<file path="config.mk">
export PLATFORM = asap7
export DESIGN_NAME = ma_unit_v2
export DESIGN_NICKNAME = d
export VERILOG_FILES = /design/src/rtl/ma_pkg.sv /design/src/rtl/ma_lane_align.sv /design/src/rtl/ma_unit_v2.sv
export SDC_FILE = /design/constraint.sdc
export NUM_CORES = 1
export LEC_CHECK = 0
export ABC_CLOCK_PERIOD_IN_PS = 672
export BUFFER_PORTS_ARGS = -buffer_cell BUFx3_ASAP7_75t_R
export CORE_ASPECT_RATIO = 1.5
export CORE_MARGIN = 2
export CORE_UTILIZATION = 58
export CORNER = BC
export CTS_CLUSTER_DIAMETER = 30
export DETAILED_ROUTE_END_ITERATION = 8
export PLACE_DENSITY = 0.87
export REMOVE_ABC_BUFFERS = 1
export SLEW_MARGIN = 20
export SYNTH_ARGS = -nofsm -noshare
export SYNTH_HDL_FRONTEND = slang
export SYNTH_SLANG_ARGS = --single-unit
</file>
<file path="constraint.sdc">
# times in ps, capacitances in fF
create_clock -name i_clk -period 672 [get_ports i_clk]
set_input_delay 168 -clock i_clk [delete_from_list [all_inputs] [get_ports i_clk]]
set_output_delay 168 -clock i_clk [all_outputs]
set_load 5 [all_outputs]
</file>
<file path="src/rtl/ma_pkg.sv">
// rtl/ma_pkg.sv - shared size encodings, FSM states and alignment helper for ma_unit_v2
package ma_pkg;

  localparam logic [1:0] SZ_BYTE = 2'b00;
  localparam logic [1:0] SZ_HALF = 2'b01;
  localparam logic [1:0] SZ_WORD = 2'b10;
  localparam logic [1:0] SZ_DBL  = 2'b11;

  typedef enum logic [2:0] {
    IDLE,
    ISSUE,
    WAIT,
    DONE,
    ERR
  } ma_state_t;

  function automatic logic is_misaligned(input logic [1:0] size, input logic [2:0] addr_lsbs);
    logic w_mis;
    case (size)
      SZ_BYTE: w_mis = 1'b0;
      SZ_HALF: w_mis = addr_lsbs[0];
      SZ_WORD: w_mis = |addr_lsbs[1:0];
      default: w_mis = |addr_lsbs;
    endcase
    return w_mis;
  endfunction

endpackage

</file>
<file path="src/rtl/ma_lane_align.sv">
// rtl/ma_lane_align.sv - byte-lane steering: store enables/replication and load extract/extension
module ma_lane_align
  import ma_pkg::*;
#(
  parameter int DATA_W = 32,
  parameter int LW     = $clog2(DATA_W / 8)
) (
  input  logic [1:0]          i_size,
  input  logic [LW-1:0]       i_lane,
  input  logic                i_is_unsigned,
  input  logic [DATA_W-1:0]   i_wd,
  input  logic [DATA_W-1:0]   i_dout,
  output logic [DATA_W/8-1:0] o_be,
  output logic [DATA_W-1:0]   o_din,
  output logic [DATA_W-1:0]   o_ld_data
);

  localparam int NB = DATA_W / 8;

  logic [DATA_W-1:0] w_shift;

  // Bring the addressed lane down to bit 0 so every size extracts from the bottom.
  assign w_shift = i_dout >> {i_lane, 3'b000};

  always_comb begin
    o_be      = '1;
    o_din     = i_wd;
    o_ld_data = i_dout;
    case (i_size)
      SZ_BYTE: begin
        o_be  = NB'(1'b1) << i_lane;
        o_din = {NB{i_wd[7:0]}};
        if (i_is_unsigned) o_ld_data = DATA_W'(w_shift[7:0]);
        else               o_ld_data = DATA_W'($signed(w_shift[7:0]));
      end
      SZ_HALF: begin
        o_be  = NB'(2'b11) << i_lane;
        o_din = {(NB/2){i_wd[15:0]}};
        if (i_is_unsigned) o_ld_data = DATA_W'(w_shift[15:0]);
        else               o_ld_data = DATA_W'($signed(w_shift[15:0]));
      end
      SZ_WORD: begin
        o_be  = NB'(4'hF) << i_lane;
        o_din = {(NB/4){i_wd[31:0]}};
        if (i_is_unsigned) o_ld_data = DATA_W'(w_shift[31:0]);
        else               o_ld_data = DATA_W'($signed(w_shift[31:0]));
      end
      default: begin
        o_be      = '1;
        o_din     = i_wd;
        o_ld_data = i_dout;
      end
    endcase
  end

endmodule

</file>
<file path="src/rtl/ma_unit_v2.sv">
// rtl/ma_unit_v2.sv - MA-stage load/store unit driving a synchronous byte-enabled data memory
module ma_unit_v2
  import ma_pkg::*;
#(
  parameter int DATA_W      = 32,
  parameter int ADDR_W      = 9,
  parameter int MEM_LATENCY = 1
) (
  input  logic                                 i_clk,
  input  logic                                 i_reset,
  input  logic                                 i_req_valid,
  output logic                                 o_req_ready,
  input  logic                                 i_is_ld,
  input  logic                                 i_is_st,
  input  logic [1:0]                           i_size,
  input  logic                                 i_is_unsigned,
  input  logic [ADDR_W-1:0]                    i_addr,
  input  logic [DATA_W-1:0]                    i_wd,
  output logic [DATA_W-1:0]                    o_rd_data,
  output logic                                 o_done,
  output logic                                 o_err,
  output logic                                 o_busy,
  output logic                                 o_mem_en,
  output logic [DATA_W/8-1:0]                  o_mem_we,
  output logic [ADDR_W-$clog2(DATA_W/8)-1:0]   o_mem_addr,
  output logic [DATA_W-1:0]                    o_mem_din,
  input  logic [DATA_W-1:0]                    i_mem_dout
);

  localparam int LW = $clog2(DATA_W / 8);

  ma_state_t           r_state, w_next;
  logic [ADDR_W-1:0]   r_addr;
  logic [1:0]          r_size;
  logic                r_uns;
  logic                r_is_st;
  logic [DATA_W-1:0]   r_wd;
  logic [2:0]          r_cnt;
  logic [DATA_W-1:0]   r_rd_data;

  logic                w_accept;
  logic                w_bad;
  logic                w_size_bad;
  logic [DATA_W/8-1:0] w_be;
  logic [DATA_W-1:0]   w_din;
  logic [DATA_W-1:0]   w_ld_data;

  // Doubles only exist on a 64-bit memory; on 32-bit they are malformed.
  assign w_size_bad = (i_size == SZ_DBL) && (DATA_W == 32);
  assign w_bad      = (i_is_ld & i_is_st) | w_size_bad | is_misaligned(i_size, i_addr[2:0]);
  assign w_accept   = i_req_valid & o_req_ready & (i_is_ld | i_is_st);

  ma_lane_align #(.DATA_W(DATA_W)) u_align (
    .i_size        (r_size),
    .i_lane        (r_addr[LW-1:0]),
    .i_is_unsigned (r_uns),
    .i_wd          (r_wd),
    .i_dout        (i_mem_dout),
    .o_be          (w_be),
    .o_din         (w_din),
    .o_ld_data     (w_ld_data)
  );

  always_ff @(posedge i_clk) begin
    if (i_reset) r_state <= IDLE;
    else         r_state <= w_next;
  end

  always_comb begin
    w_next = r_state;
    case (r_state)
      IDLE:     if (w_accept) w_next = w_bad ? ERR : ISSUE;
      ISSUE:    w_next = r_is_st ? DONE : WAIT;
      WAIT:     if (r_cnt == 3'd0) w_next = DONE;
      DONE:     w_next = IDLE;
      ERR:      w_next = IDLE;
      default:  w_next = IDLE;
    endcase
  end

  always_ff @(posedge i_clk) begin
    if (i_reset) begin
      r_addr    <= '0;
      r_size    <= SZ_BYTE;
      r_uns     <= 1'b0;
      r_is_st   <= 1'b0;
      r_wd      <= '0;
      r_cnt     <= '0;
      r_rd_data <= '0;
    end else begin
      if (w_accept) begin
        r_addr  <= i_addr;
        r_size  <= i_size;
        r_uns   <= i_is_unsigned;
        r_is_st <= i_is_st;
        r_wd    <= i_wd;
      end
      if (r_state == ISSUE)     r_cnt <= 3'(MEM_LATENCY - 1);
      else if (r_state == WAIT) r_cnt <= r_cnt - 3'd1;
      if (r_state == WAIT && r_cnt == 3'd0) r_rd_data <= w_ld_data;
    end
  end

  assign o_req_ready = (r_state == IDLE) & ~i_reset;
  assign o_busy      = (r_state != IDLE);
  assign o_done      = (r_state == DONE) | (r_state == ERR);
  assign o_err       = (r_state == ERR);
  assign o_mem_en    = (r_state == ISSUE);
  assign o_mem_we    = (r_state == ISSUE && r_is_st) ? w_be : '0;
  assign o_mem_addr  = r_addr[ADDR_W-1:LW];
  assign o_mem_din   = w_din;
  assign o_rd_data   = r_rd_data;

endmodule

</file>
# After elaboration in Yosys (flattened, before gate mapping)
# Index checks and enable logic that the tools add are counted.
[word_totals]
input_bits = 81
elab_cells = 56
ff_bits = 83
output_inout_bits = 80
[op_classes]
add_sub_neg = 1
n_shift = 4
mux = 12
n_eq_ne = 11
bitwise_logic = 9
reduce_logical = 11
[ops]
columns = ["operator", "count"]
rows = [
  ["32-bit case mux with 3 select lines", 1],
  ["32-bit 2-to-1 mux", 2],
  ["32-bit case mux with 2 select lines", 1],
  ["32-bit by 5-bit >> shifter with 32-bit output", 1],
  ["4-bit case mux with 3 select lines", 1],
  ["3-bit 2-to-1 mux", 3],
  ["3-bit case mux with 3 select lines", 1],
  ["2-bit == test (second input constant)", 3],
  ["3-bit by 2-bit == test with 1-bit output (second input constant)", 2],
  ["3-bit zero test", 2],
  ["1-bit AND", 4],
  ["2-bit by 1-bit == test with 1-bit output (second input constant)", 2],
  ["2-bit zero test", 2],
  ["4-bit 2-to-1 mux", 1],
  ["2-bit inequality test (second input constant)", 2],
  ["1-bit OR", 4],
  ["2-bit OR reduction", 2],
  ["1-bit by 2-bit << shifter with 4-bit output (first input constant)", 1],
  ["2-bit by 2-bit << shifter with 4-bit output (first input constant)", 1],
  ["4-bit by 2-bit << shifter with 4-bit output (first input constant)", 1],
  ["3-bit by 1-bit == test with 1-bit output (second input constant)", 1],
  ["3-bit == test (second input constant)", 1],
  ["1-bit case mux with 3 select lines", 1],
  ["3-bit nonzero test", 1],
  ["6 further kinds", 7],
]

# Longest topological paths before layout
# Gate-level depths: netlist of run 1.
[logic_depth]
depth_word = 6
depth_mapped = 8

# Hierarchy
# Synthesis of run 1 repeated with hierarchy kept, for this count alone.
[unflattened]
hier_cells = 639
area_unflattened_um2 = 75.495
[modules_own_cells]
columns = ["mod", "cells_each", "area_each_um2", "n_inst"]
rows = [
  ["ma_unit_v2", 394, 50.957, 1],
  ["ma_lane_align", 245, 24.538, 1],
]

# Worst setup path before layout of run 1
# Ideal clock, no wire load.
[synth_timing]
path_kind = "input to output"
startpoint = "input i_reset"
endpoint = "output o_req_ready"
arrival_time_ps = 254.5
t_required_ps = 504.0
stages = 4
slack_ps = 249.5
path_buffers = 2
cell_sequence = "BUFx3 -> INVx1 -> BUFx2 -> AND2x2"
[synth_via]
elab_chain_len = 2
[synth_lines]
columns = ["item", "line_no", "rtl"]
rows = [
  ["from (decl)", "ma_unit_v2.sv:10", "input logic i_reset,"],
  ["1-bit NOT", "ma_unit_v2.sv:104", "assign o_req_ready = (r_state == IDLE) & ~i_reset;"],
  ["1-bit AND", "ma_unit_v2.sv:104", ""],
  ["to (decl)", "ma_unit_v2.sv:12", "output logic o_req_ready,"],
]
# Every way passes these cells.

# Worst setup path in the final report of run 1
[layout_timing]
startpoint = "register r_size[1]"
endpoint = "output o_mem_din[17]"
[layout_via]
elab_chain_len = 2
elab_cells_between_ends = 3
cone_classes = "1 x eq/ne; 1 x mux; 1 x reduce/logical"
[layout_lines]
columns = ["item", "line_no", "rtl"]
rows = [
  ["from (decl)", "ma_unit_v2.sv:34", "logic [1:0] r_size;"],
  ["from (signal assigned)", "ma_unit_v2.sv:93", "r_size <= i_size;"],
  ["2-bit by 1-bit == test with 1-bit output or 2-bit zero test (tied branches)", "ma_lane_align.sv:29", "case (i_size)"],
  ["32-bit case mux with 2 select lines (*)", "ma_lane_align.sv:29", ""],
  ["to (decl)", "ma_unit_v2.sv:26", "output logic [DATA_W-1:0] o_mem_din,"],
]
# Mark *: on every way between the ends. The rest lies on a longest branch, timed or not.

==> metrics.cfg, run 1 <==
[run_status]
outcome=complete, no violations

[setup_path]
cp-endpoint=o_mem_din[17]
worstSetupPathType=flop to primary output
ff2ff_path_depth=4
critPathLaunch=r_size[1]
r2r_slack_ps=351
cp.required_ps=504
r2r_start=r_size[1]
cp_max_fo=28
worstReg2RegEnd=o_rd_data[30]
worstPathArrival_ps=326
crit_path_end_kind=primary output
worstSetupStartpointType=flop

[routing]
antenna_left=0
avgRoutedWirePerCell_um=2.24
totalWireLength_um=1770
route.detailed.drc=0
vias=5644
firstDrtPassIters=4
wl_m3_um=832
m2_length_um=572
drt_iter0_markers=211
wl_m4_um=259
via_per_inst=7.14

[floorplan]
core_area_sq_um=118
die_h_um=17.5
num_rows=49
ioPinCount=161
start_util=0.594
dieArea_sq_um=226
die_w_um=13.0

[grt]
grt_pass1_vias=5366
grt_first_pass_wirelength_um=2690
grt_usage=0.0920
globalRouteOverflowTotal=0
grt_max_degree=60

[synth]
synth_warnings=1
async_flop_share=0
ys_seq_area_frac=0.346
yosys-top-cells-area=DFFHQNx1 (35%), OA211x2 (12%), NAND2x1 (7.9%), INVx1 (5.6%), BUFx2 (5.2%)
synth_cell_types=31
yosys.area.top_type=DFFHQNx1
synth_top_area_frac=0.346
synth_area_per_cell_sq_um=0.123
postSynth.topFlopCell=DFFHQNx1
yosysMostFrequentCell=INVx1
syn_area_sq_um=70.0
synth_seq_cells=83
ys_top_cells_by_count=INVx1 (90), DFFHQNx1 (83), OA211x2 (70), NAND2x1 (63), BUFx2 (50)
syn_inst=569

[clock_network]
cts_buffers=9
ctsResizeCount=0
cts_root_buf=BUFx4
htree_num_levels=3
numClockSinks=83
cts_tree=done
ctsHoldBuffers=0
cts.clk_slew.worst_paths_ps=20
clk_path_buf_depth=2
cts_setup_buffers=0
clk_latency_ps=49

[pwr]
p_int_uw=367
p_comb_frac=0.325
power.static_leakage_nw=55.0
powerDensity_nw_per_um2=6370
ir_drop_uv=2230
swShare=0.321
sequentialPowerShare=0.407
p_switching_uw=174
power.clock.fraction=0.268

[sta]
whs_ps=40.5
setup_viol=0
hold_viol=0
setup_slack_ps=178
worst_pin_slew_ps=192
rsz0062_at_grt=no
final.period_utilization=0.735
finalSetupTns_ps=0
skew_ps=4.04
slew_headroom=0.401
min_period_ps=494
max_freq_mhz=2030
drv_slew=0

[flow_run]
drv_cap=0

[cells_and_area]
drive_above_1_share=0.495
multi_input_area_sq_um=37.5
stdcell_count=791
fillers=611
num_antenna_cells=0
syn2layout_area_growth_pct=21.3
nNetsFinal=769
final-seq-area_sq_um=24.2

[placement]
place_ws_ps=236
dp.cells=775
dpl.hpwl_um=1360
port_buffers=160
place_congestion=0.596

[hold_path]
hp-class=flop to flop

## layout make-up
cell class,instances,area share
multi-input cells,340,0.441
flip-flops and latches,83,0.285
repair buffers,162,0.167
inverters,92,0.0477
well taps,98,0.0337
clock buffers,12,0.0215
clock inverters,4,0.00378
## registers in the layout, summed over array words and instances, names as in the netlist
signal	flops
o_rd_data	32
r_addr	9
r_cnt	3
r_is_st	1
r_size	2
r_state	3
r_uns	1
r_wd	32
## logic make-up after synthesis
kind of cell	Yosys count	synth area share
compound gates	193	0.348
xor+xnor	1	0.00229
buf+inv	146	0.119
flops	83	0.346
simple gates	146	0.185
## routing by layer
metal  global-route usage  vias to the layer above  share of wire
M1                      -                     2185              -
M2                  0.170                     2960           0.32
M3                  0.181                      415           0.47
M4                 0.0632                       84           0.15
M5                 0.0374                        0          0.061
M6                      0                        0              0
M7                      0                        -              0
## power groups by stage
stage                     registers, mW  logic, mW  clock network, mW
final                             0.220      0.176              0.145
after global routing              0.221      0.183              0.150
after CTS                         0.220      0.176              0.145
after detailed placement          0.227      0.176                  0
after global placement            0.227      0.174                  0
after floorplan                   0.226      0.122                  0
## worst min-delay path by stage
stage | from | endpoint | slack [ps] | cells past startpoint
after floorplan | o_rd_data[10] | o_rd_data[10] | 39 | 1
after global placement | o_rd_data[13] | o_rd_data[13] | 40 | 1
after detailed placement | o_rd_data[11] | o_rd_data[11] | 40 | 1
after CTS | o_rd_data[9] | o_rd_data[9] | 41 | 1
after global routing | o_rd_data[7] | o_rd_data[7] | 43 | 1
final | o_rd_data[13] | o_rd_data[13] | 40 | 1
## metrics by stage
stage | area, sq um | total power [mW] | utilization
3_5_place_dp | 82.8 | 0.403 | 0.702
4_1_cts | 84.9 | 0.541 | 0.720
5_1_grt | 84.9 | 0.553 | 0.720
2_1_floorplan | 65.7 | 0.347 | -
3_3_place_gp | 82.8 | 0.401 | 0.702
6_report | 84.9 | 0.541 | 0.720
## worst max-delay path: stages (launching register included)
cell	delay, ps
DFFHQNx1	93
INVx1	104
NAND2x1	33
OA21x2	20
BUFx3	17
## layout by cell type (no fill, tap or decap), types with 2 or more instances in the layout
cell type,netlist,layout
NAND2x1,63,63
INVx2,2,2
BUFx3,1,162
BUFx4,0,9
BUFx12,0,2
INVx1,90,90
AOI211x1,10,10
OR2x2,37,37
AOI221x1,16,16
AND2x2,9,9
NOR2x1,13,13
AO221x1,8,8
AO21x1,30,30
OA21x2,29,29
OA22x2,7,7
AND3x1,7,7
OA211x2,70,70
OR3x1,13,13
OA222x2,7,7
AOI21x1,6,6
DFFHQNx1,83,83
OAI22x1,7,7
INVx3,0,3
(Power assumes the default switching activity.)
==> run 2: changes to the inputs <==
ABC_CLOCK_PERIOD_IN_PS = 430   (was 672)
CORE_UTILIZATION = 48   (was 58)
PLACE_DENSITY = 0.77   (was 0.87)
clock period = 430 ps   (was 672 ps; I/O delays follow)
==> run 2 against run 1 <==
Critical path depth rose by 1. Final cell count rose by 1.9%. Count of clock-buffer cells in the layout did not move. Largest power group unchanged. Core utilization fell by 12 points. Sequential share of layout area fell by 0.19 points. Worst hold slack got worse by 0.13 ps.
==> metrics.cfg, run 2 (same netlist as run 1, synthesis figures left out) <==
[routing]
totalWireLength_um=1840  ; +3.8%
wl_m3_um=865  ; +4.0%
vias=5634  ; -0.18%
drt_iter0_markers=197  ; -6.6%
routed.top_layer=M5
via_per_inst=6.99  ; -2.0%
route.detailed.drc=0  ; unchanged
m2_length_um=637  ; +11%
antenna_left=0  ; unchanged
avgRoutedWirePerCell_um=2.28  ; +1.9%
firstDrtPassIters=4  ; unchanged
wl_m4_um=243  ; -6.2%

[setup_path]
crit_family=flip-flops
r2r_slack_ps=152  ; -198 ps
r2r_start=r_state[1]
worst-path-buf-inv=2  ; unchanged
critPathSlowestCell=DFFHQNx1
worstPathArrival_ps=267  ; -59 ps
worstSetupPathType=flop to primary output
cpPeakStageDelay_ps=80  ; -24 ps
cp.required_ps=323  ; -181 ps
cp_max_fo=17  ; -39%
worstReg2RegEnd=r_wd[25]
ff2ff_path_depth=5  ; +1
worstSetupStartpointType=flop
path_cells=INVx2 > NAND2x1 > OA211x2 > NOR2x1 > BUFx3
crit_path_end_kind=primary output

[grt]
grt_max_degree=55  ; -8.3%
grt_usage=0.0832  ; -0.00874
grt_pass1_vias=5400  ; +0.63%
grt_first_pass_wirelength_um=2810  ; +4.3%
globalRouteOverflowTotal=0  ; unchanged

[sta]
rsz0062_at_grt=no
slew_headroom=0.415  ; +0.0142
finalSetupTns_ps=0  ; unchanged
drv_slew=0  ; unchanged
hold_viol=0  ; unchanged
max_freq_mhz=2670
worst_pin_slew_ps=187  ; -4.56 ps
min_period_ps=374
skew_ps=2.72  ; -1.32 ps
final.period_utilization=0.870
setup_slack_ps=55.8  ; -122 ps
setup_viol=0  ; unchanged

[placement]
port_buffers=160  ; unchanged
place_area_sq_um=83.5  ; +0.95%
dpl.hpwl_um=1430  ; +5.7%
place_ws_ps=103  ; -133 ps
place_congestion=0.564  ; -5.5%
dp.cells=790  ; +1.9%

[run_status]
outcome=complete, no violations

[flow_run]
drv_cap=0  ; unchanged

[cells_and_area]
fillers=788  ; +29%
syn2layout_area_growth_pct=22.1
final_util=0.600  ; -0.120
drive_above_1_share=0.499  ; +0.00362
fin_area_sq_um=85.5  ; +0.69%
final-seq-area_sq_um=24.2  ; unchanged
final_cell_mix=BUFx3 (166), INVx1 (90), DFFHQNx1 (83)
final_common_cell=BUFx3
multi_input_area_sq_um=37.5  ; unchanged
num_antenna_cells=0  ; unchanged
stdcell_count=806  ; +1.9%
nNetsFinal=774  ; +0.65%

[clock_network]
cts_tree=done
ctsHoldBuffers=0  ; unchanged
cts_root_buf=BUFx4
ctsResizeCount=0  ; unchanged
cts_setup_buffers=0  ; unchanged
clk_path_buf_depth=2  ; unchanged
cts_buffers=9  ; unchanged
cts.clk_slew.worst_paths_ps=21  ; about the same
htree_num_levels=3  ; unchanged
clk_latency_ps=48  ; about the same
numClockSinks=83  ; unchanged

[pwr]
powerDensity_nw_per_um2=9690  ; +52%
ir_drop_uv=2890  ; +29%
power.static_leakage_nw=55.4  ; +0.70%

[floorplan]
num_rows=54  ; +10%
die_w_um=13.9  ; +6.9%
core_area_sq_um=143  ; +21%
ioPinCount=161  ; unchanged
start_util=0.491  ; -0.103
dieArea_sq_um=260  ; +15%
die_h_um=18.8  ; +7.7%

[hold_path]
min_from=o_rd_data[10]
hp-class=flop to flop
holdPathEnd=o_rd_data[10]
whs_path_depth=1  ; unchanged

## run 2: per-layer routing
metal | GRT usage | vias to the layer above
M2 | 0.160 | 2976
M4 | 0.0536 | 84
M5 | 0.0294 | 0
M3 | 0.166 | 379
M1 | - | 2195
M7 | 0 | -
M6 | 0 | 0
## run 2: how the worst max path moves through the flow
stage | slack (ps) | end | cells past startpoint | start
floorplan | -49 | r_addr[0] | 5 | i_reset
global placement | 105 | r_wd[24] | 6 | i_reset
detailed placement | 103 | r_wd[0] | 6 | i_reset
CTS | 57 | o_mem_we[2] | 5 | r_addr[0]
global route | 47 | o_mem_we[2] | 5 | r_addr[0]
finish | 56 | o_mem_we[2] | 5 | r_addr[0]
## run 2: per-stage QoR
step,hold slack [ps],power [mW]
CTS,40.6,0.831
global route,42.6,0.850
floorplan,38.8,0.542
global placement,40.2,0.629
finish,40.4,0.829
detailed placement,40.1,0.631
## run 2: report_power, final
group	internal, mW	switching [mW]
combinational	0.133	0.146
clock	0.0983	0.111
sequential	0.323	0.0166
total	0.554	0.274
## run 2: layout make-up
class                           instances  share of cell area
Multi-Input combinational cell        340               0.438
Sequential cell                        83               0.283
Timing Repair Buffer                  167               0.172
Inverter                               92              0.0474
Tap cell                              108              0.0368
Clock buffer                           12              0.0186
Clock inverter                          4             0.00409
